## src/rtl/multicycle_control_pkg.sv

```systemverilog
// Shared encodings for the multi-cycle MIPS control path: opcodes, FSM states,
// ALUOp codes (also used by ALU_Control) and datapath mux selects.
package multicycle_control_pkg;

  localparam logic [5:0] OP_RTYPE = 6'b000000;
  localparam logic [5:0] OP_LW    = 6'b100011;
  localparam logic [5:0] OP_SW    = 6'b101011;
  localparam logic [5:0] OP_BEQ   = 6'b000100;
  localparam logic [5:0] OP_J     = 6'b000010;
  localparam logic [5:0] OP_ADDI  = 6'b001000;

  localparam logic [1:0] ALUOP_ADD   = 2'b00;
  localparam logic [1:0] ALUOP_SUB   = 2'b01;
  localparam logic [1:0] ALUOP_FUNCT = 2'b10;

  localparam logic [1:0] SRCB_RT      = 2'b00;
  localparam logic [1:0] SRCB_FOUR    = 2'b01;
  localparam logic [1:0] SRCB_IMM     = 2'b10;
  localparam logic [1:0] SRCB_IMM_SH2 = 2'b11;

  localparam logic [1:0] PCSRC_ALU    = 2'b00;
  localparam logic [1:0] PCSRC_ALUOUT = 2'b01;
  localparam logic [1:0] PCSRC_JUMP   = 2'b10;

  typedef enum logic [3:0] {
    S_FETCH  = 4'd0,
    S_DECODE = 4'd1,
    S_MEMADR = 4'd2,
    S_MEMRD  = 4'd3,
    S_MEMWB  = 4'd4,
    S_MEMWR  = 4'd5,
    S_EXEC   = 4'd6,
    S_ALUWB  = 4'd7,
    S_BRANCH = 4'd8,
    S_JUMP   = 4'd9,
    S_IEXEC  = 4'd10,
    S_IWB    = 4'd11,
    S_FAULT  = 4'd12
  } state_e;

  typedef struct packed {
    logic       mem_req;
    logic       mem_write;
    logic       iord;
    logic       ir_write;
    logic       pc_en;
    logic [1:0] pc_src;
    logic       reg_write;
    logic       reg_dst;
    logic       mem_to_reg;
    logic       alu_src_a;
    logic [1:0] alu_src_b;
    logic [1:0] alu_op;
    logic       instr_done;
    logic       fault;
  } ctrl_t;

  // States that drive mem_req and therefore run the wait-cycle timer.
  function automatic logic is_mem_state(state_e s);
    return (s == S_FETCH) || (s == S_MEMRD) || (s == S_MEMWR);
  endfunction

endpackage

```

## src/rtl/multicycle_control_mem_wait_timer.sv

```systemverilog
// Counts consecutive wait cycles of one memory access; expired flags the
// last wait cycle allowed before the access is declared stuck.
module multicycle_control_mem_wait_timer #(
  parameter int MEM_TIMEOUT = 15,
  parameter int TMR_W       = 8
) (
  input  logic clk,
  input  logic rst,
  input  logic clear,
  input  logic count,
  output logic expired
);

  logic [TMR_W-1:0] tmr_q;

  always_ff @(posedge clk or negedge rst) begin
    if (!rst) begin
      tmr_q <= '0;
    end else if (clear) begin
      tmr_q <= '0;
    end else if (count) begin
      tmr_q <= tmr_q + 1'b1;
    end
  end

  assign expired = (tmr_q == TMR_W'(MEM_TIMEOUT - 1));

endmodule

```

## src/rtl/multicycle_control.sv

```systemverilog
// Main control FSM of the multi-cycle MIPS core: sequences FETCH/DECODE/execute/
// memory/writeback over one shared req/ready memory and faults on stuck accesses.
module multicycle_control
  import multicycle_control_pkg::*;
#(
  parameter int OPCODE_W    = 6,
  parameter int ALUOP_W     = 2,
  parameter int MEM_TIMEOUT = 15,
  parameter int TMR_W       = 8
) (
  input  logic                clk,
  input  logic                rst,
  input  logic [OPCODE_W-1:0] opcode,
  input  logic                zero,
  input  logic                mem_ready,
  output logic                mem_req,
  output logic                mem_write,
  output logic                iord,
  output logic                ir_write,
  output logic                pc_en,
  output logic [1:0]          pc_src,
  output logic                reg_write,
  output logic                reg_dst,
  output logic                mem_to_reg,
  output logic                alu_src_a,
  output logic [1:0]          alu_src_b,
  output logic [ALUOP_W-1:0]  alu_op,
  output logic                instr_done,
  output logic                fault,
  output logic [3:0]          dbg_state
);

  state_e state_q, state_d;
  ctrl_t  c;
  logic   in_mem;
  logic   tmr_expired;

  assign in_mem = is_mem_state(state_q);

  // Timer sits at zero outside memory states, so every access starts fresh.
  multicycle_control_mem_wait_timer #(
    .MEM_TIMEOUT (MEM_TIMEOUT),
    .TMR_W       (TMR_W)
  ) u_timer (
    .clk     (clk),
    .rst     (rst),
    .clear   (!in_mem || mem_ready),
    .count   (in_mem && !mem_ready),
    .expired (tmr_expired)
  );

  always_comb begin
    state_d = state_q;
    case (state_q)
      S_FETCH: begin
        if (mem_ready)        state_d = S_DECODE;
        else if (tmr_expired) state_d = S_FAULT;
      end
      S_DECODE: begin
        case (opcode)
          OP_RTYPE:     state_d = S_EXEC;
          OP_LW, OP_SW: state_d = S_MEMADR;
          OP_BEQ:       state_d = S_BRANCH;
          OP_J:         state_d = S_JUMP;
          OP_ADDI:      state_d = S_IEXEC;
          default:      state_d = S_FAULT;
        endcase
      end
      S_MEMADR: state_d = (opcode == OP_SW) ? S_MEMWR : S_MEMRD;
      S_MEMRD: begin
        if (mem_ready)        state_d = S_MEMWB;
        else if (tmr_expired) state_d = S_FAULT;
      end
      S_MEMWR: begin
        if (mem_ready)        state_d = S_FETCH;
        else if (tmr_expired) state_d = S_FAULT;
      end
      S_EXEC:  state_d = S_ALUWB;
      S_IEXEC: state_d = S_IWB;
      S_MEMWB, S_ALUWB, S_BRANCH, S_JUMP, S_IWB: state_d = S_FETCH;
      S_FAULT: state_d = S_FAULT;
      default: state_d = S_FAULT;
    endcase
  end

  always_ff @(posedge clk or negedge rst) begin
    if (!rst) begin
      state_q <= S_FETCH;
    end else begin
      state_q <= state_d;
    end
  end

  // Strobes depend on mem_ready/zero in the same cycle, so decode is combinational.
  always_comb begin
    c = '0;
    case (state_q)
      S_FETCH: begin
        c.mem_req   = 1'b1;
        c.alu_src_b = SRCB_FOUR;
        c.alu_op    = ALUOP_ADD;
        if (mem_ready) begin
          c.ir_write = 1'b1;
          c.pc_en    = 1'b1;
          c.pc_src   = PCSRC_ALU;
        end
      end
      S_DECODE: begin
        c.alu_src_b = SRCB_IMM_SH2;
        c.alu_op    = ALUOP_ADD;
      end
      S_MEMADR: begin
        c.alu_src_a = 1'b1;
        c.alu_src_b = SRCB_IMM;
        c.alu_op    = ALUOP_ADD;
      end
      S_MEMRD: begin
        c.mem_req = 1'b1;
        c.iord    = 1'b1;
      end
      S_MEMWB: begin
        c.reg_write  = 1'b1;
        c.mem_to_reg = 1'b1;
        c.instr_done = 1'b1;
      end
      S_MEMWR: begin
        c.mem_req    = 1'b1;
        c.mem_write  = 1'b1;
        c.iord       = 1'b1;
        c.instr_done = mem_ready;
      end
      S_EXEC: begin
        c.alu_src_a = 1'b1;
        c.alu_src_b = SRCB_RT;
        c.alu_op    = ALUOP_FUNCT;
      end
      S_ALUWB: begin
        c.reg_write  = 1'b1;
        c.reg_dst    = 1'b1;
        c.instr_done = 1'b1;
      end
      S_BRANCH: begin
        c.alu_src_a  = 1'b1;
        c.alu_src_b  = SRCB_RT;
        c.alu_op     = ALUOP_SUB;
        c.pc_src     = PCSRC_ALUOUT;
        c.pc_en      = zero;
        c.instr_done = 1'b1;
      end
      S_JUMP: begin
        c.pc_src     = PCSRC_JUMP;
        c.pc_en      = 1'b1;
        c.instr_done = 1'b1;
      end
      S_IEXEC: begin
        c.alu_src_a = 1'b1;
        c.alu_src_b = SRCB_IMM;
        c.alu_op    = ALUOP_ADD;
      end
      S_IWB: begin
        c.reg_write  = 1'b1;
        c.instr_done = 1'b1;
      end
      S_FAULT: c.fault = 1'b1;
      default: c = '0;
    endcase
    if (!rst) c = '0;
  end

  assign mem_req    = c.mem_req;
  assign mem_write  = c.mem_write;
  assign iord       = c.iord;
  assign ir_write   = c.ir_write;
  assign pc_en      = c.pc_en;
  assign pc_src     = c.pc_src;
  assign reg_write  = c.reg_write;
  assign reg_dst    = c.reg_dst;
  assign mem_to_reg = c.mem_to_reg;
  assign alu_src_a  = c.alu_src_a;
  assign alu_src_b  = c.alu_src_b;
  assign alu_op     = ALUOP_W'(c.alu_op);
  assign instr_done = c.instr_done;
  assign fault      = c.fault;
  assign dbg_state  = state_q;

endmodule

```

## config.mk

```make
export PLATFORM = asap7
export DESIGN_NAME = multicycle_control
export DESIGN_NICKNAME = d
export VERILOG_FILES = /design/src/rtl/multicycle_control_pkg.sv /design/src/rtl/multicycle_control_mem_wait_timer.sv /design/src/rtl/multicycle_control.sv
export SDC_FILE = /design/constraint.sdc
export NUM_CORES = 1
export LEC_CHECK = 0
export ABC_AREA = 1
export BUFFER_PORTS_ARGS = -buffer_cell BUFx2_ASAP7_75t_R
export CAP_MARGIN = 15
export CORE_ASPECT_RATIO = 1.75
export CORE_UTILIZATION = 59
export CORNER = WC
export DETAILED_ROUTE_END_ITERATION = 7
export PLACE_DENSITY = 0.87
export SYNTH_ARGS = -nofsm -noshare
export SYNTH_HDL_FRONTEND = slang
export SYNTH_SLANG_ARGS = --single-unit
```

## constraint.sdc

```tcl
# times in ps, capacitances in fF
create_clock -name clk -period 1050 [get_ports clk]
set_clock_uncertainty 20 [all_clocks]
set_input_delay 210 -clock clk [delete_from_list [all_inputs] [get_ports clk]]
set_output_delay 210 -clock clk [all_outputs]
set_load 0.5 [all_outputs]
```

## asap7_excerpts/config.mk

```make
# From asap7/config.mk (excerpt)
# A value set with ?= is a default, which the design's own settings replace.
export DONT_USE_CELLS          = *x1p*_ASAP7* *xp*_ASAP7*
export DONT_USE_CELLS          += SDF* ICG*
export MIN_ROUTING_LAYER       ?= M2
export MIN_CLK_ROUTING_LAYER   ?= M4
export MAX_ROUTING_LAYER       ?= M7
```

## asap7_excerpts/tech.lef

```lef
# From asap7/lef/asap7_tech_1x_201209.lef (excerpt)
LAYER M2
  TYPE ROUTING ;
  DIRECTION HORIZONTAL ;
  WIDTH 0.018 ;
  PITCH 0.045 0.036 ;
END M2
LAYER M3
  TYPE ROUTING ;
  DIRECTION VERTICAL ;
  PITCH 0.036 ;
  WIDTH 0.018 ;
END M3
LAYER M4
  TYPE ROUTING ;
  DIRECTION HORIZONTAL ;
  PITCH 0.048 ;
  WIDTH 0.024 ;
END M4
LAYER M5
  TYPE ROUTING ;
  DIRECTION VERTICAL ;
  PITCH 0.048 ;
  WIDTH 0.024 ;
END M5
LAYER M6
  TYPE ROUTING ;
  DIRECTION HORIZONTAL ;
  PITCH 0.064 ;
  WIDTH 0.032 ;
END M6
LAYER M7
  TYPE ROUTING ;
  DIRECTION VERTICAL ;
  PITCH 0.064 ;
  WIDTH 0.032 ;
  TYPE ROUTING ;
  DIRECTION VERTICAL ;
END M7
# From asap7/lef/asap7sc7p5t_28_R_1x_220121a.lef (excerpt)
SITE asap7sc7p5t
  CLASS CORE ;
  SIZE 0.054 BY 0.270 ;
END asap7sc7p5t
```

## asap7_excerpts/setRC.tcl

```tcl
# From asap7/setRC.tcl (excerpt)
# Resistance in kohm and capacitance in fF, per um of wire. Final timing uses extracted values instead.
set_layer_rc -layer M2 -resistance 4.62311E-02 -capacitance 1.84542E-01
set_layer_rc -layer M3 -resistance 3.63251E-02 -capacitance 1.53955E-01
set_layer_rc -layer M4 -resistance 2.03083E-02 -capacitance 1.89434E-01
set_layer_rc -layer M5 -resistance 1.93005E-02 -capacitance 1.71593E-01
set_layer_rc -layer M6 -resistance 1.18619E-02 -capacitance 1.76146E-01
set_layer_rc -layer M7 -resistance 1.25311E-02 -capacitance 1.47030E-01
set_wire_rc -signal -resistance 3.23151E-02 -capacitance 1.73323E-01
set_wire_rc -clock -resistance 5.13971E-02 -capacitance 1.44549E-01
```

## asap7_excerpts/cells.lib

```liberty
/* Excerpt of the cell library that the flow read, with its values unchanged. It holds, for a
   selection of cell families, the type with the most total area after synthesis of run 1. It also
   covers part of the worst setup path after layout of run 1. Delay tables are given for some arcs
   of that path. The other tables are samples, cut to their first index points. All files have the
   units and conditions of the first. Everything else is left out. */
/* asap7/lib/NLDM/asap7sc7p5t_AO_RVT_SS_nldm_211120.lib.gz */
library (asap7sc7p5t_AO_RVT_SS_nldm_211120) {
  delay_model : table_lookup;
  capacitive_load_unit (1,ff);
  leakage_power_unit : "1pW";
  time_unit : "1ps";
  voltage_unit : "1V";
  nom_temperature : 100;
  nom_voltage : 0.63;
  operating_conditions (PVT_0P63V_100C) {
    process : 1;
    temperature : 100;
    voltage : 0.63;
  }
  cell (AOI21x1_ASAP7_75t_R) {
    area : 0.11664;
    leakage_power () {
      value : 1808.77;
    }
    pin (Y) {
      direction : output;
      function : "(!A1 * !B) + (!A2 * !B)";
    }
    pin (A1) {
      direction : input;
      capacitance : 1.02945;
    }
    pin (A2) {
      direction : input;
      capacitance : 0.885352;
    }
    pin (B) {
      direction : input;
      capacitance : 1.06635;
    }
  }
}
/* asap7/lib/NLDM/asap7sc7p5t_INVBUF_RVT_SS_nldm_220122.lib.gz */
library (asap7sc7p5t_INVBUF_RVT_SS_nldm_211120) {
  lu_table_template (delay_template_7x7_x1) {
    variable_1 : input_net_transition;
    variable_2 : total_output_net_capacitance;
  }
  cell (BUFx2_ASAP7_75t_R) {
    area : 0.0729;
    pin (Y) {
      direction : output;
      function : "A";
      timing () {
        related_pin : "A";
        timing_sense : positive_unate;
        timing_type : combinational;
        cell_fall (delay_template_7x7_x1) {
          index_1 ("5, 10, 20, 40, 80, 160, 320");
          index_2 ("1.44, 2.88, 5.76, 11.52, 23.04, 46.08, 92.16");
          values ( \
            "27.6902, 32.3373, 40.2369, 54.6986, 82.7959, 138.678, 250.223", \
            "29.3422, 33.9744, 41.8852, 56.3616, 84.4575, 140.361, 251.908", \
            "32.9584, 37.607, 45.5072, 60.0092, 88.1342, 144.035, 255.588", \
            "39.9892, 44.6455, 52.5143, 66.8659, 94.9252, 150.788, 262.339", \
            "51.0861, 56.051, 64.2226, 78.8034, 106.827, 162.144, 273.686", \
            "65.5947, 71.0918, 79.6918, 94.6481, 122.853, 178.479, 288.892", \
            "84.2326, 90.3932, 99.7744, 115.247, 143.56, 199.475, 310.949" \
          );
        }
      }
    }
    pin (A) {
      direction : input;
      capacitance : 0.5065;
    }
  }
  cell (INVx2_ASAP7_75t_R) {
    area : 0.05832;
    pin (Y) {
      direction : output;
      function : "!A";
      timing () {
        related_pin : "A";
        timing_sense : negative_unate;
        timing_type : combinational;
        cell_fall (delay_template_7x7_x1) {
          index_1 ("5, 10, 20, 40, 80, 160, 320");
          index_2 ("1.44, 2.88, 5.76, 11.52, 23.04, 46.08, 92.16");
          values ( \
            "7.64839, 11.1772, 18.1694, 32.1173, 59.9632, 115.725, 227.122", \
            "9.46342, 13.0007, 20.0403, 33.9318, 61.8148, 117.44, 228.859", \
            "12.669, 16.7959, 23.8112, 37.7325, 65.6073, 121.241, 232.515", \
            "17.0873, 22.8326, 31.5101, 45.5291, 73.4547, 129.268, 240.304", \
            "23.0666, 31.2309, 43.3065, 60.842, 88.9141, 143.928, 254.577", \
            "31.041, 42.288, 59.2652, 84.1483, 119.386, 175.811, 286.956", \
            "41.5641, 57.5085, 81.2322, 115.708, 165.692, 236.708, 349.171" \
          );
        }
      }
    }
    pin (A) {
      direction : input;
      capacitance : 1.10936;
    }
  }
}
/* asap7/lib/NLDM/asap7sc7p5t_OA_RVT_SS_nldm_211120.lib.gz */
library (asap7sc7p5t_OA_RVT_SS_nldm_211120) {
  cell (OAI21x1_ASAP7_75t_R) {
    area : 0.11664;
    leakage_power () {
      value : 1909.21;
    }
    pin (Y) {
      direction : output;
      function : "(!A1 * !A2) + (!B)";
    }
    pin (A1) {
      direction : input;
      capacitance : 1.02824;
    }
    pin (A2) {
      direction : input;
      capacitance : 0.874367;
    }
    pin (B) {
      direction : input;
      capacitance : 1.16756;
    }
  }
}
/* asap7/lib/NLDM/asap7sc7p5t_SEQ_RVT_SS_nldm_220123.lib */
library (asap7sc7p5t_SEQ_RVT_SS_nldm_220123) {
  power_lut_template (passive_power_template_7x1) {
    variable_1 : input_transition_time;
  }
  cell (DFFASRHQNx1_ASAP7_75t_R) {
    area : 0.37908;
    leakage_power () {
      value : 4004.39;
    }
    pin (QN) {
      direction : output;
      function : "IQN";
    }
    pin (CLK) {
      direction : input;
      capacitance : 0.433982;
      internal_power () {
        when : "(!D * !RESETN * !SETN * !QN)";
        rise_power (passive_power_template_7x1) {
          index_1 ("5, 10, 20");
          values ( \
            "0.212268, 0.210696, 0.208206" \
          );
        }
      }
    }
    pin (D) {
      direction : input;
      capacitance : 0.527811;
    }
    pin (RESETN) {
      direction : input;
      capacitance : 0.704025;
    }
    pin (SETN) {
      direction : input;
      capacitance : 1.02641;
    }
    ff (IQN,IQNN) {
      clear : "!SETN";
      clocked_on : "CLK";
      next_state : "!D";
      preset : "!RESETN";
    }
  }
}
/* asap7/lib/NLDM/asap7sc7p5t_SIMPLE_RVT_SS_nldm_211120.lib.gz */
library (asap7sc7p5t_SIMPLE_RVT_SS_nldm_211120) {
  power_lut_template (power_template_7x7_x1) {
    variable_1 : input_transition_time;
    variable_2 : total_output_net_capacitance;
  }
  cell (NAND2x1_ASAP7_75t_R) {
    area : 0.08748;
    leakage_power () {
      value : 1019.9;
    }
    pin (Y) {
      direction : output;
      function : "(!A) + (!B)";
      internal_power () {
        related_pin : "B";
        rise_power (power_template_7x7_x1) {
          index_1 ("5, 10");
          index_2 ("0.72, 1.44, 2.88");
          values ( \
            "0.154834, 0.159677, 0.1632", \
            "0.148475, 0.154539, 0.158739" \
          );
        }
      }
    }
    pin (A) {
      direction : input;
      capacitance : 0.924899;
    }
    pin (B) {
      direction : input;
      capacitance : 0.924444;
    }
  }
  cell (NOR2x1_ASAP7_75t_R) {
    area : 0.08748;
    leakage_power () {
      value : 1352.53;
    }
    pin (Y) {
      direction : output;
      function : "(!A * !B)";
    }
    pin (A) {
      direction : input;
      capacitance : 0.940205;
    }
    pin (B) {
      direction : input;
      capacitance : 0.955654;
    }
  }
}
```

======== Cells and area after synthesis of run 1, for the excerpt's cell types ========
instances and area
  cell type                      count  area of all instances (um^2)
  DFFASRHQNx1                    12     4.549
  NAND2x1                        17     1.487
  NOR2x1                         17     1.487
  AOI21x1                        8      0.933
  OAI21x1                        7      0.816
  BUFx2                          2      0.146
  INVx2                          2      0.117
  types not in the excerpt (23)  77     8.136
  all cells                      142    17.671

======== Cell delays on the worst setup path of the routed design of run 1 ========
Loads are pin plus wire capacitance. Wire resistance can move a delay away from a plain table lookup.
launch
  path kind ............................... reg-to-output
  clock arrival at the launching flip-flop .. 57.1 ps
arc by arc
  cell type    arc        edges         wire delay to the input (ps)  input slew (ps)  output load (fF)  cell delay (ps)
  DFFASRHQNx1  CLK to QN  rise to fall  0.0                           28.5             8.57              148.4
  NAND2x2      A to Y     fall to rise  0.9                           118.1            4.15              57.6
  INVx2        A to Y     rise to fall  0.2                           65.0             4.67              34.4
  NAND2x1      B to Y     fall to rise  0.2                           40.8             2.59              37.3
  INVx1        A to Y     rise to fall  0.3                           51.9             2.85              35.2
  AO21x1       B to Y     fall to fall  0.2                           40.0             0.51              38.3
  AND2x2       B to Y     fall to fall  0.0                           16.3             0.87              30.5
  BUFx2        A to Y     fall to fall  0.1                           15.9             0.63              28.8
end of the path
  data arrival time ....................... 469.8 ps
  required time ........................... 820.0 ps
  path slack .............................. 350.2 ps

==> summary.md, run 1 <==
### Status
• **outcome** completed

### Final layout
• **antenna diode instance count** 0
• **number of nets in the layout** 192
• **fraction of layout instances using a drive strength above 1** 37.8%
• **Syn-to-layout area delta** 19.5%
• **core utilization of the finished layout** 73.3%

### Clock network
• **number of H-tree levels** 1
• **clock network latency to the later pin of the worst-skew pair** 58 ps
• **clock slew at the register clock pins of the worst setup and hold paths** 28 ps
• **clock net sink count** 12
• **number of buffers added by the clock tree synthesis step** 3
• **Resize count post-CTS** 0
• **TritonCTS clock tree** done
• **number of buffers between clock root and the deepest sink** 2
• **CTS Hold Buffers Added** 0
• **number of buffers inserted by post-CTS setup repair** 0
• **Root Driver** BUFx2

### Global route
• **M4 GRT Util** 2.36%
• **pin count of the biggest net entering global routing** 24
• **number of global-route vias before repair** 1266
• **GR Util All Layers** 7.03%
• **M3 Resource Use GR** 17.0%
• **remaining global-route overflow** 0
• **global-route wire length before repair** 506 µm
• **most congested layer reported by global routing** M3
• **M2 track demand over resource** 11.1%

### Setup path
• **crit-path max FO** 6
• **CP Buf/Inv Count** 3
• **cell-by-cell trace of the critical path** NAND2x2, INVx2, NAND2x1, INVx1, AO21x1, AND2x2, BUFx2
• **category of the worst setup path launch point** flip-flop
• **critical path class** reg -> out
• **CP endpoint kind** primary output
• **data arrival time of the critical path** 470 ps
• **cell with the biggest individual delay on the critical path** DFFASRHQNx1
• **largest stage delay on the critical path** 148 ps
• **Worst EP required** 820 ps
• **Top Family by Delay on Critical Path** flip-flops

### Run
• **total of max-cap violations** 0

### Synth
• **share of synthesized flip-flops with an asynchronous set or reset** 100%
• **post-synthesis area per instance** 0.124 µm²
• **synthesized area** 17.7 µm²
• **Yosys reg bits** 12
• **count of cell types in the netlist** 30
• **synthesized netlist cell count** 142
• **total number of yosys warnings** 1
• **Synth Flop Type** DFFASRHQNx1
• **sequential fraction of the synthesis area** 25.7%

### Drt
• **Antenna Nets Post-Route** 0
• **iteration count of the initial detailed-routing pass** 2
• **via count normalized by instance count** 5.25
• **wire per inst** 1.37 µm
• **iteration-0 DRC count of the detailed router** 26
• **total wire length after detailed routing** 317 µm
• **Remaining DRCs** 0
• **routed vias** 1219

### Floorplan
• **effective utilization at floorplan** 61.3%
• **chip width** 6.14 µm
• **Site Rows** 26
• **standard cell core area** 28.8 µm²
• **Chip Height** 9.24 µm
• **die area** 56.7 µm²
• **number of I/O pins** 31

### STA
• **maximum clock rate** 1430 MHz
• **hold violation total from the final report** 0
• **crit path setup slack, layout** 350 ps
• **tightest slew margin relative to the limit** 54.0%
• **setup tns final** 0 ps
• **final setup violation count** 0
• **Slew @ Worst Pin** 147 ps
• **period utilisation layout** 66.6%
• **final number of max-transition violations** 0
• **RSZ-0062 raised after global routing** false
• **post-layout min period** 700 ps

### Hold path
• **class of the worst hold path** reg -> reg

### Place
• **pre-CTS setup slack** 350 ps
• **count of input and output buffers** 30
• **Final GP Congestion** 0.501
• **DP HPWL** 284 µm

### Pwr
• **Power per Cell Area** 2650 nW/µm²
• **maximum ir drop on the vdd rail** 1.04 mV
• **standby leakage power** 232 nW

cell families (layout without fill, tap and decap cells):
group,after synthesis,in the layout,synth area share [%]
DFF,12,12,25.7
xor gates and xnor gates,5,5,4.54
and+or+nand+nor,65,65,38.5
other,1,12,0.248
buffers and inverters,29,56,12.6
AOI/OAI and AO/OA,30,30,18.3
cell usage in the layout, fill, tap and decap left out, drive strengths merged:
cell / Yosys / layout
BUF: 6 / 33
NOR2: 26 / 26
INV: 23 / 23
NAND2: 22 / 22
DFFASRHQN: 12 / 12
TIEHI: 1 / 12
AO21: 10 / 10
AOI21: 8 / 8
OAI21: 7 / 7
AND3: 5 / 5
AND2: 4 / 4
NAND3: 3 / 3
OA21: 3 / 3
XOR2: 3 / 3
OR2: 2 / 2
XNOR2: 2 / 2
NOR3: 1 / 1
AND4: 1 / 1
OR3: 1 / 1
AOI22: 1 / 1
OAI22: 1 / 1
final cells by class:
type / instances / area (µm²)
clock buffers: 3 / 0.219
fillers: 201 / 7.70
inverters: 23 / 1.27
multi-input cells: 100 / 10.8
flip-flops and latches: 12 / 4.55
well taps: 52 / 1.52
tie cells: 12 / 0.525
repair buffers: 30 / 2.19
where the power goes:
part	total, W	switching, W	internal [W]
Combinational	0.0000359	0.0000210	0.0000147
Clock	0.00000525	0.00000296	0.00000229
Sequential	0.0000148	0.00000481	0.00000996
Total	0.0000560	0.0000288	0.0000270
stage by stage:
stage	cell area (µm²)	power, W	std cells	hold slack (ps)
floorplan	18.2	0.0000476	153	96.1
global placement	20.9	0.0000504	229	102
detailed placement	20.9	0.0000511	229	106
CTS	21.1	0.0000564	232	106
global route	21.1	0.0000583	232	108
finish	21.1	0.0000560	232	105
sequential cells by signal, summed over array words and instances, names as in the netlist:
register	count
dbg_state	4
u_timer.tmr_q	8
layer usage:
layer | part of all wire [%] | routed length (µm)
M2 | 25 | 79
M3 | 61 | 192
M4 | 9.5 | 30
M5 | 4.4 | 14
M6 | 0 | 0
M7 | 0 | 0
cell usage after synthesis (4+ instances only):
master	count	area [µm²]
INVx1	17	0.744
NAND2x1	17	1.49
NOR2x1	17	1.49
DFFASRHQNx1	12	4.55
AO21x1	9	0.787
NOR2x2	9	1.31
AOI21x1	8	0.933
OAI21x1	7	0.816
AND3x1	5	0.437
NAND2x2	5	0.729
AND2x2	4	0.350
final timing paths:
path	from	to	slack (ps)	depth (start not counted)
max reg2reg	dbg_state[3]	u_timer.tmr_q[6]	612	5
min in group asynchronous	rst	u_timer.tmr_q[2]	144	1
min reg2reg	u_timer.tmr_q[7]	u_timer.tmr_q[7]	105	2
max	dbg_state[3]	alu_src_b[1]	350	7
max in group asynchronous	rst	u_timer.tmr_q[7]	830	1
min	u_timer.tmr_q[7]	u_timer.tmr_q[7]	105	2
worst min-delay path, cell delays in order (launching register included):
cell	delay, ps
DFFASRHQNx1	100
AO21x1	34
AOI21x1	14
Power figures use the tool's default switching activity.
==> run 2: changes to the inputs <==
Settings changed: CORE_UTILIZATION 59 to 49, PLACE_DENSITY 0.87 to 0.77.
Clock period 1050 ps to 600 ps, I/O delays scaled along.
==> run 2 against run 1 <==
  * Routed wire length is 3.2% lower
  * Via count is 1.4% higher
  * Design area is 2.7% higher
  * Largest power group unchanged
==> summary.md, run 2 (same netlist as run 1, synthesis figures left out) <==
### Status
• **outcome** completed

### STA
• **tightest slew margin relative to the limit** 57.8%
• **hold violation total from the final report** 0
• **Hold Worst Slack** 33.8 ps
• **maximum clock rate** 1770 MHz
• **setup tns final** 0 ps
• **final number of max-transition violations** 0
• **crit path setup slack, layout** 34.4 ps
• **post-layout min period** 566 ps
• **Slew @ Worst Pin** 135 ps
• **RSZ-0062 raised after global routing** false
• **final setup violation count** 0
• **period utilisation layout** 94.3%

### Place
• **DP HPWL** 270 µm
• **pre-CTS setup slack** 107 ps
• **Final GP Congestion** 0.486
• **count of input and output buffers** 30

### Clock network
• **number of buffers between clock root and the deepest sink** 2
• **TritonCTS clock tree** done
• **CTS Hold Buffers Added** 0
• **clock slew at the register clock pins of the worst setup and hold paths** 36 ps
• **Resize count post-CTS** 0
• **number of buffers inserted by post-CTS setup repair** 0
• **Root Driver** BUFx2
• **clock network latency to the later pin of the worst-skew pair** 62 ps
• **number of H-tree levels** 1
• **clock net sink count** 12
• **number of buffers added by the clock tree synthesis step** 3

### Global route
• **M3 Resource Use GR** 14.9%
• **pin count of the biggest net entering global routing** 15
• **remaining global-route overflow** 0
• **GR Util All Layers** 6.33%
• **global-route wire length before repair** 527 µm
• **most congested layer reported by global routing** M3
• **M4 GRT Util** 1.97%
• **M2 track demand over resource** 10.8%
• **number of global-route vias before repair** 1263

### Run
• **total of max-cap violations** 0

### Floorplan
• **standard cell core area** 35.1 µm²
• **chip width** 6.54 µm
• **Chip Height** 9.94 µm
• **effective utilization at floorplan** 50.4%
• **Site Rows** 29
• **number of I/O pins** 31
• **die area** 65.0 µm²

### Final layout
• **core utilization of the finished layout** 61.8%
• **number of nets in the layout** 195
• **highest-count cells in the layout ignoring fill and taps** 36 x BUFx2, 17 x NAND2x1, 17 x INVx1, 17 x NOR2x1
• **max FFs per register** 8
• **antenna diode instance count** 0
• **Syn-to-layout area delta** 22.7%
• **most common cell after layout, fill and taps aside** BUFx2
• **fraction of layout instances using a drive strength above 1** 39.1%
• **Most flops, register** u_timer.tmr_q

### Setup path
• **category of the worst setup path launch point** flip-flop
• **data arrival time of the critical path** 426 ps
• **internal reg-to-reg setup slack** 176 ps
• **reg-to-reg critical path startpoint** dbg_state[2]
• **critical path class** reg -> out
• **cell depth of the worst flop-to-flop path** 7
• **Worst EP required** 460 ps
• **crit-path max FO** 5
• **CP endpoint kind** primary output
• **terminus of the critical flop-to-flop path** u_timer.tmr_q[1]

### Drt
• **wire per inst** 1.27 µm
• **total wire length after detailed routing** 307 µm
• **Remaining DRCs** 0
• **Routed M4 length** 27 µm
• **Antenna Nets Post-Route** 0
• **routed vias** 1236
• **iteration-0 DRC count of the detailed router** 50
• **via count normalized by instance count** 5.11
• **M3 Routed Length** 176 µm
• **iteration count of the initial detailed-routing pass** 2
• **M2 WL** 92 µm

### Pwr
• **maximum ir drop on the vdd rail** 2.01 mV
• **standby leakage power** 238 nW
• **Design Power** 0.000104 W
• **Power per Cell Area** 4780 nW/µm²

### Hold path
• **class of the worst hold path** in -> async

[run 2: layout make-up]
class / count / area (µm²)
repair buffers: 33 / 2.41
inverters: 23 / 1.27
well taps: 58 / 1.69
flip-flops and latches: 12 / 4.55
tie cells: 12 / 0.525
multi-input cells: 100 / 10.8
clock buffers: 4 / 0.394
fillers: 209 / 13.4
[run 2: power breakdown]
group | internal (W) | switching [W] | total [W]
combinational | 0.0000264 | 0.0000400 | 0.0000666
sequential | 0.0000174 | 0.00000512 | 0.0000225
clock | 0.00000835 | 0.00000606 | 0.0000144
[run 2: layer usage]
metal  up-vias  part of all wire, %
M2         652                   30
M6           0                    0
M5           0                  3.6
M4          13                  8.8
M1         511                    -
M3          60                   57
M7           -                    0
[run 2: worst max-delay path, stage by stage, from the launching register on]
cell	delay, ps
DFFASRHQNx1	134
INVx3	37
NOR2x1	24
NAND2x1	41
INVx1	35
AO21x1	38
AND2x2	29
BUFx2	28
[run 2: worst max-delay path by stage]
stage,startpoint,endpoint,cells past startpoint
6_report,dbg_state[1],alu_src_b[1],7
5_1_grt,dbg_state[1],alu_src_b[1],7
4_1_cts,dbg_state[1],alu_src_b[1],7
3_5_place_dp,dbg_state[1],alu_src_b[1],7
3_3_place_gp,dbg_state[1],alu_src_b[1],7
2_1_floorplan,dbg_state[2],alu_src_b[1],7
[run 2: stage by stage]
step	std cells	area, µm²
2_1_floorplan	153	18.2
3_5_place_dp	238	21.3
6_report	242	21.7
3_3_place_gp	238	21.3
5_1_grt	242	21.7
4_1_cts	242	21.7
==> run 3: changes to the inputs <==
==> constraint.sdc (replaced) <==
# times in ps, capacitances in fF
create_clock -name clk -period 600 [get_ports clk]
set_clock_uncertainty 20 [all_clocks]
set_input_delay 0 -clock clk [delete_from_list [all_inputs] [get_ports clk]]
set_output_delay 0 -clock clk [all_outputs]
set_load 0.5 [all_outputs]
==> run 3 against run 2 <==
  * Routed wire length is 5.5% higher
  * Clock-buffer cell count unchanged
  * Design area increased by 2.0%
  * Die area unchanged
  * Setup slack better by 75 ps
  * Power rose by 1.1%
  * Combinational power shrank 3.5%
  * Register-to-register slack worse by 6 ps
  * Fmax is 15% higher
  * Critical path depth unchanged
  * Largest cell class unchanged
==> summary.md, run 3 (same netlist as run 1, synthesis figures left out) <==
### Setup path
• **cell depth of the worst flop-to-flop path** 5
• **Worst EP required** 580 ps
• **internal reg-to-reg setup slack** 170 ps
• **critical path class** reg -> out
• **crit-path max FO** 6
• **cell-by-cell trace of the critical path** NAND2x2, INVx2, NAND2x1, INVx1, AO21x1, AND2x2, BUFx2
• **largest stage delay on the critical path** 148 ps
• **terminus of the critical flop-to-flop path** u_timer.tmr_q[6]
• **reg-to-reg critical path startpoint** dbg_state[3]
• **CP endpoint kind** primary output
• **cell with the biggest individual delay on the critical path** DFFASRHQNx1
• **data arrival time of the critical path** 470 ps
• **category of the worst setup path launch point** flip-flop

### Pwr
• **Sw Pwr** 0.0000515 W
• **Power per Cell Area** 4730 nW/µm²
• **relative contribution of the clock network to total power** 14.0%
• **standby leakage power** 245 nW
• **switching share of total power** 49.2%
• **internal power of the cells** 0.0000530 W
• **sequential share of power** 24.5%
• **maximum ir drop on the vdd rail** 1.93 mV
• **combinational share of power** 61.4%

### Clock network
• **clock slew at the register clock pins of the worst setup and hold paths** 35 ps
• **number of H-tree levels** 1
• **number of buffers between clock root and the deepest sink** 2
• **clock network latency to the later pin of the worst-skew pair** 61 ps
• **number of buffers inserted by post-CTS setup repair** 0
• **clock net sink count** 12
• **number of buffers added by the clock tree synthesis step** 3
• **Root Driver** BUFx2
• **Resize count post-CTS** 0
• **TritonCTS clock tree** done

### Global route
• **global-route wire length before repair** 543 µm
• **number of global-route vias before repair** 1280
• **pin count of the biggest net entering global routing** 13
• **remaining global-route overflow** 0
• **GR Util All Layers** 6.56%

### STA
• **crit path setup slack, layout** 110 ps
• **maximum clock rate** 2040 MHz
• **setup tns final** 0 ps
• **Hold Worst Slack** 2.22 ps
• **hold violation total from the final report** 0
• **Slew @ Worst Pin** 145 ps
• **period utilisation layout** 81.7%
• **final number of max-transition violations** 0
• **RSZ-0062 raised after global routing** false
• **final setup violation count** 0
• **post-layout min period** 490 ps
• **tightest slew margin relative to the limit** 54.8%

### Run
• **total of max-cap violations** 0

### Drt
• **wire per inst** 1.31 µm
• **Antenna Nets Post-Route** 0
• **M2 WL** 96 µm
• **iteration count of the initial detailed-routing pass** 2
• **Remaining DRCs** 0
• **routed vias** 1270
• **iteration-0 DRC count of the detailed router** 26
• **Routed M4 length** 26 µm
• **via count normalized by instance count** 5.12
• **M3 Routed Length** 191 µm
• **topmost layer with routed signal wires** M5
• **total wire length after detailed routing** 324 µm

### Floorplan
• **effective utilization at floorplan** 50.4%
• **die area** 65.0 µm²
• **number of I/O pins** 31
• **chip width** 6.54 µm
• **standard cell core area** 35.1 µm²
• **Site Rows** 29
• **Chip Height** 9.94 µm

### Final layout
• **antenna diode instance count** 0
• **number of nets in the layout** 201
• **max FFs per register** 8
• **highest-count cells in the layout ignoring fill and taps** 42 x BUFx2, 17 x NAND2x1, 17 x INVx1, 17 x NOR2x1
• **final instance count without filler cells** 248
• **Syn-to-layout area delta** 25.2%
• **most common cell after layout, fill and taps aside** BUFx2
• **Most flops, register** u_timer.tmr_q
• **fraction of layout instances using a drive strength above 1** 41.1%
• **Multi-input gate area** 10.8 µm²
• **Seq. cell area** 4.55 µm²
• **Fill cells** 211

### Place
• **count of input and output buffers** 30
• **Final GP Congestion** 0.495
• **pre-CTS setup slack** 171 ps
• **DP HPWL** 277 µm
• **total instance count after detailed placement** 235

### Hold path
• **number of stages on the worst hold path** 5
• **class of the worst hold path** in -> reg
• **startpoint of the most critical hold path** opcode[2]
• **endpoint with the worst hold slack** dbg_state[3]

### Status
• **outcome** completed

run 3: how the worst max path moves through the flow:
stage                  from          endpoint  slack [ps]  depth (start not counted)
3_5_place_dp   dbg_state[3]  u_timer.tmr_q[6]         171                          5
6_report       dbg_state[3]      alu_src_b[1]         110                          7
3_3_place_gp   dbg_state[3]  u_timer.tmr_q[6]         179                          5
4_1_cts        dbg_state[3]      alu_src_b[1]         110                          7
5_1_grt        dbg_state[2]      alu_src_b[1]          89                          7
2_1_floorplan  dbg_state[1]  u_timer.tmr_q[1]         233                          7
run 3: critical path, delay by kind of cell, from the launching register on:
| kind | cells | cell delay [ps] |
|---|---|---|
| DFF | 1 | 148 |
| and+or+nand+nor | 3 | 124 |
| buffers and inverters | 3 | 96 |
| AOI/OAI and AO/OA | 1 | 40 |
run 3: area by class of cell:
| type | instances | share of cell area (%) |
|---|---|---|
| Multi-Input combinational cell | 100 | 49.0 |
| Sequential cell | 12 | 20.6 |
| Timing Repair Buffer | 39 | 12.9 |
| Tap cell | 58 | 7.65 |
| Inverter | 23 | 5.73 |
| Tie cell | 12 | 2.37 |
| Clock buffer | 4 | 1.78 |
run 3: repair_timing:
| action | 4_1_cts | 5_1_grt |
|---|---|---|
| endpoints found under the hold margin | 16 | 0 |
| hold buffers | 9 | 0 |
| endpoints found under the setup margin | 0 | 0 |
run 3: power by group through the flow:
stage               clock (W)  combinational (W)  sequential (W)
floorplan                   0          0.0000626       0.0000206
global placement            0          0.0000621       0.0000259
detailed placement          0          0.0000627       0.0000261
CTS                 0.0000151          0.0000648       0.0000257
global route        0.0000156          0.0000680       0.0000261
finish              0.0000147          0.0000643       0.0000257
run 3: through the flow:
stage,cell area [µm²],power (W),utilization (%)
floorplan,18.2,0.0000832,-
global placement,21.1,0.0000880,60.0
detailed placement,21.1,0.0000888,60.0
CTS,22.1,0.000106,63.0
global route,22.1,0.000110,63.0
finish,22.1,0.000105,63.0
run 3: per-layer routing:
| metal | vias to the layer above | global-route usage, % |
|---|---|---|
| M3 | 62 | 15.9 |
| M1 | 523 | - |
| M7 | - | 0 |
| M2 | 671 | 11.0 |
| M4 | 14 | 1.84 |
| M5 | 0 | 2.38 |
| M6 | 0 | 0 |
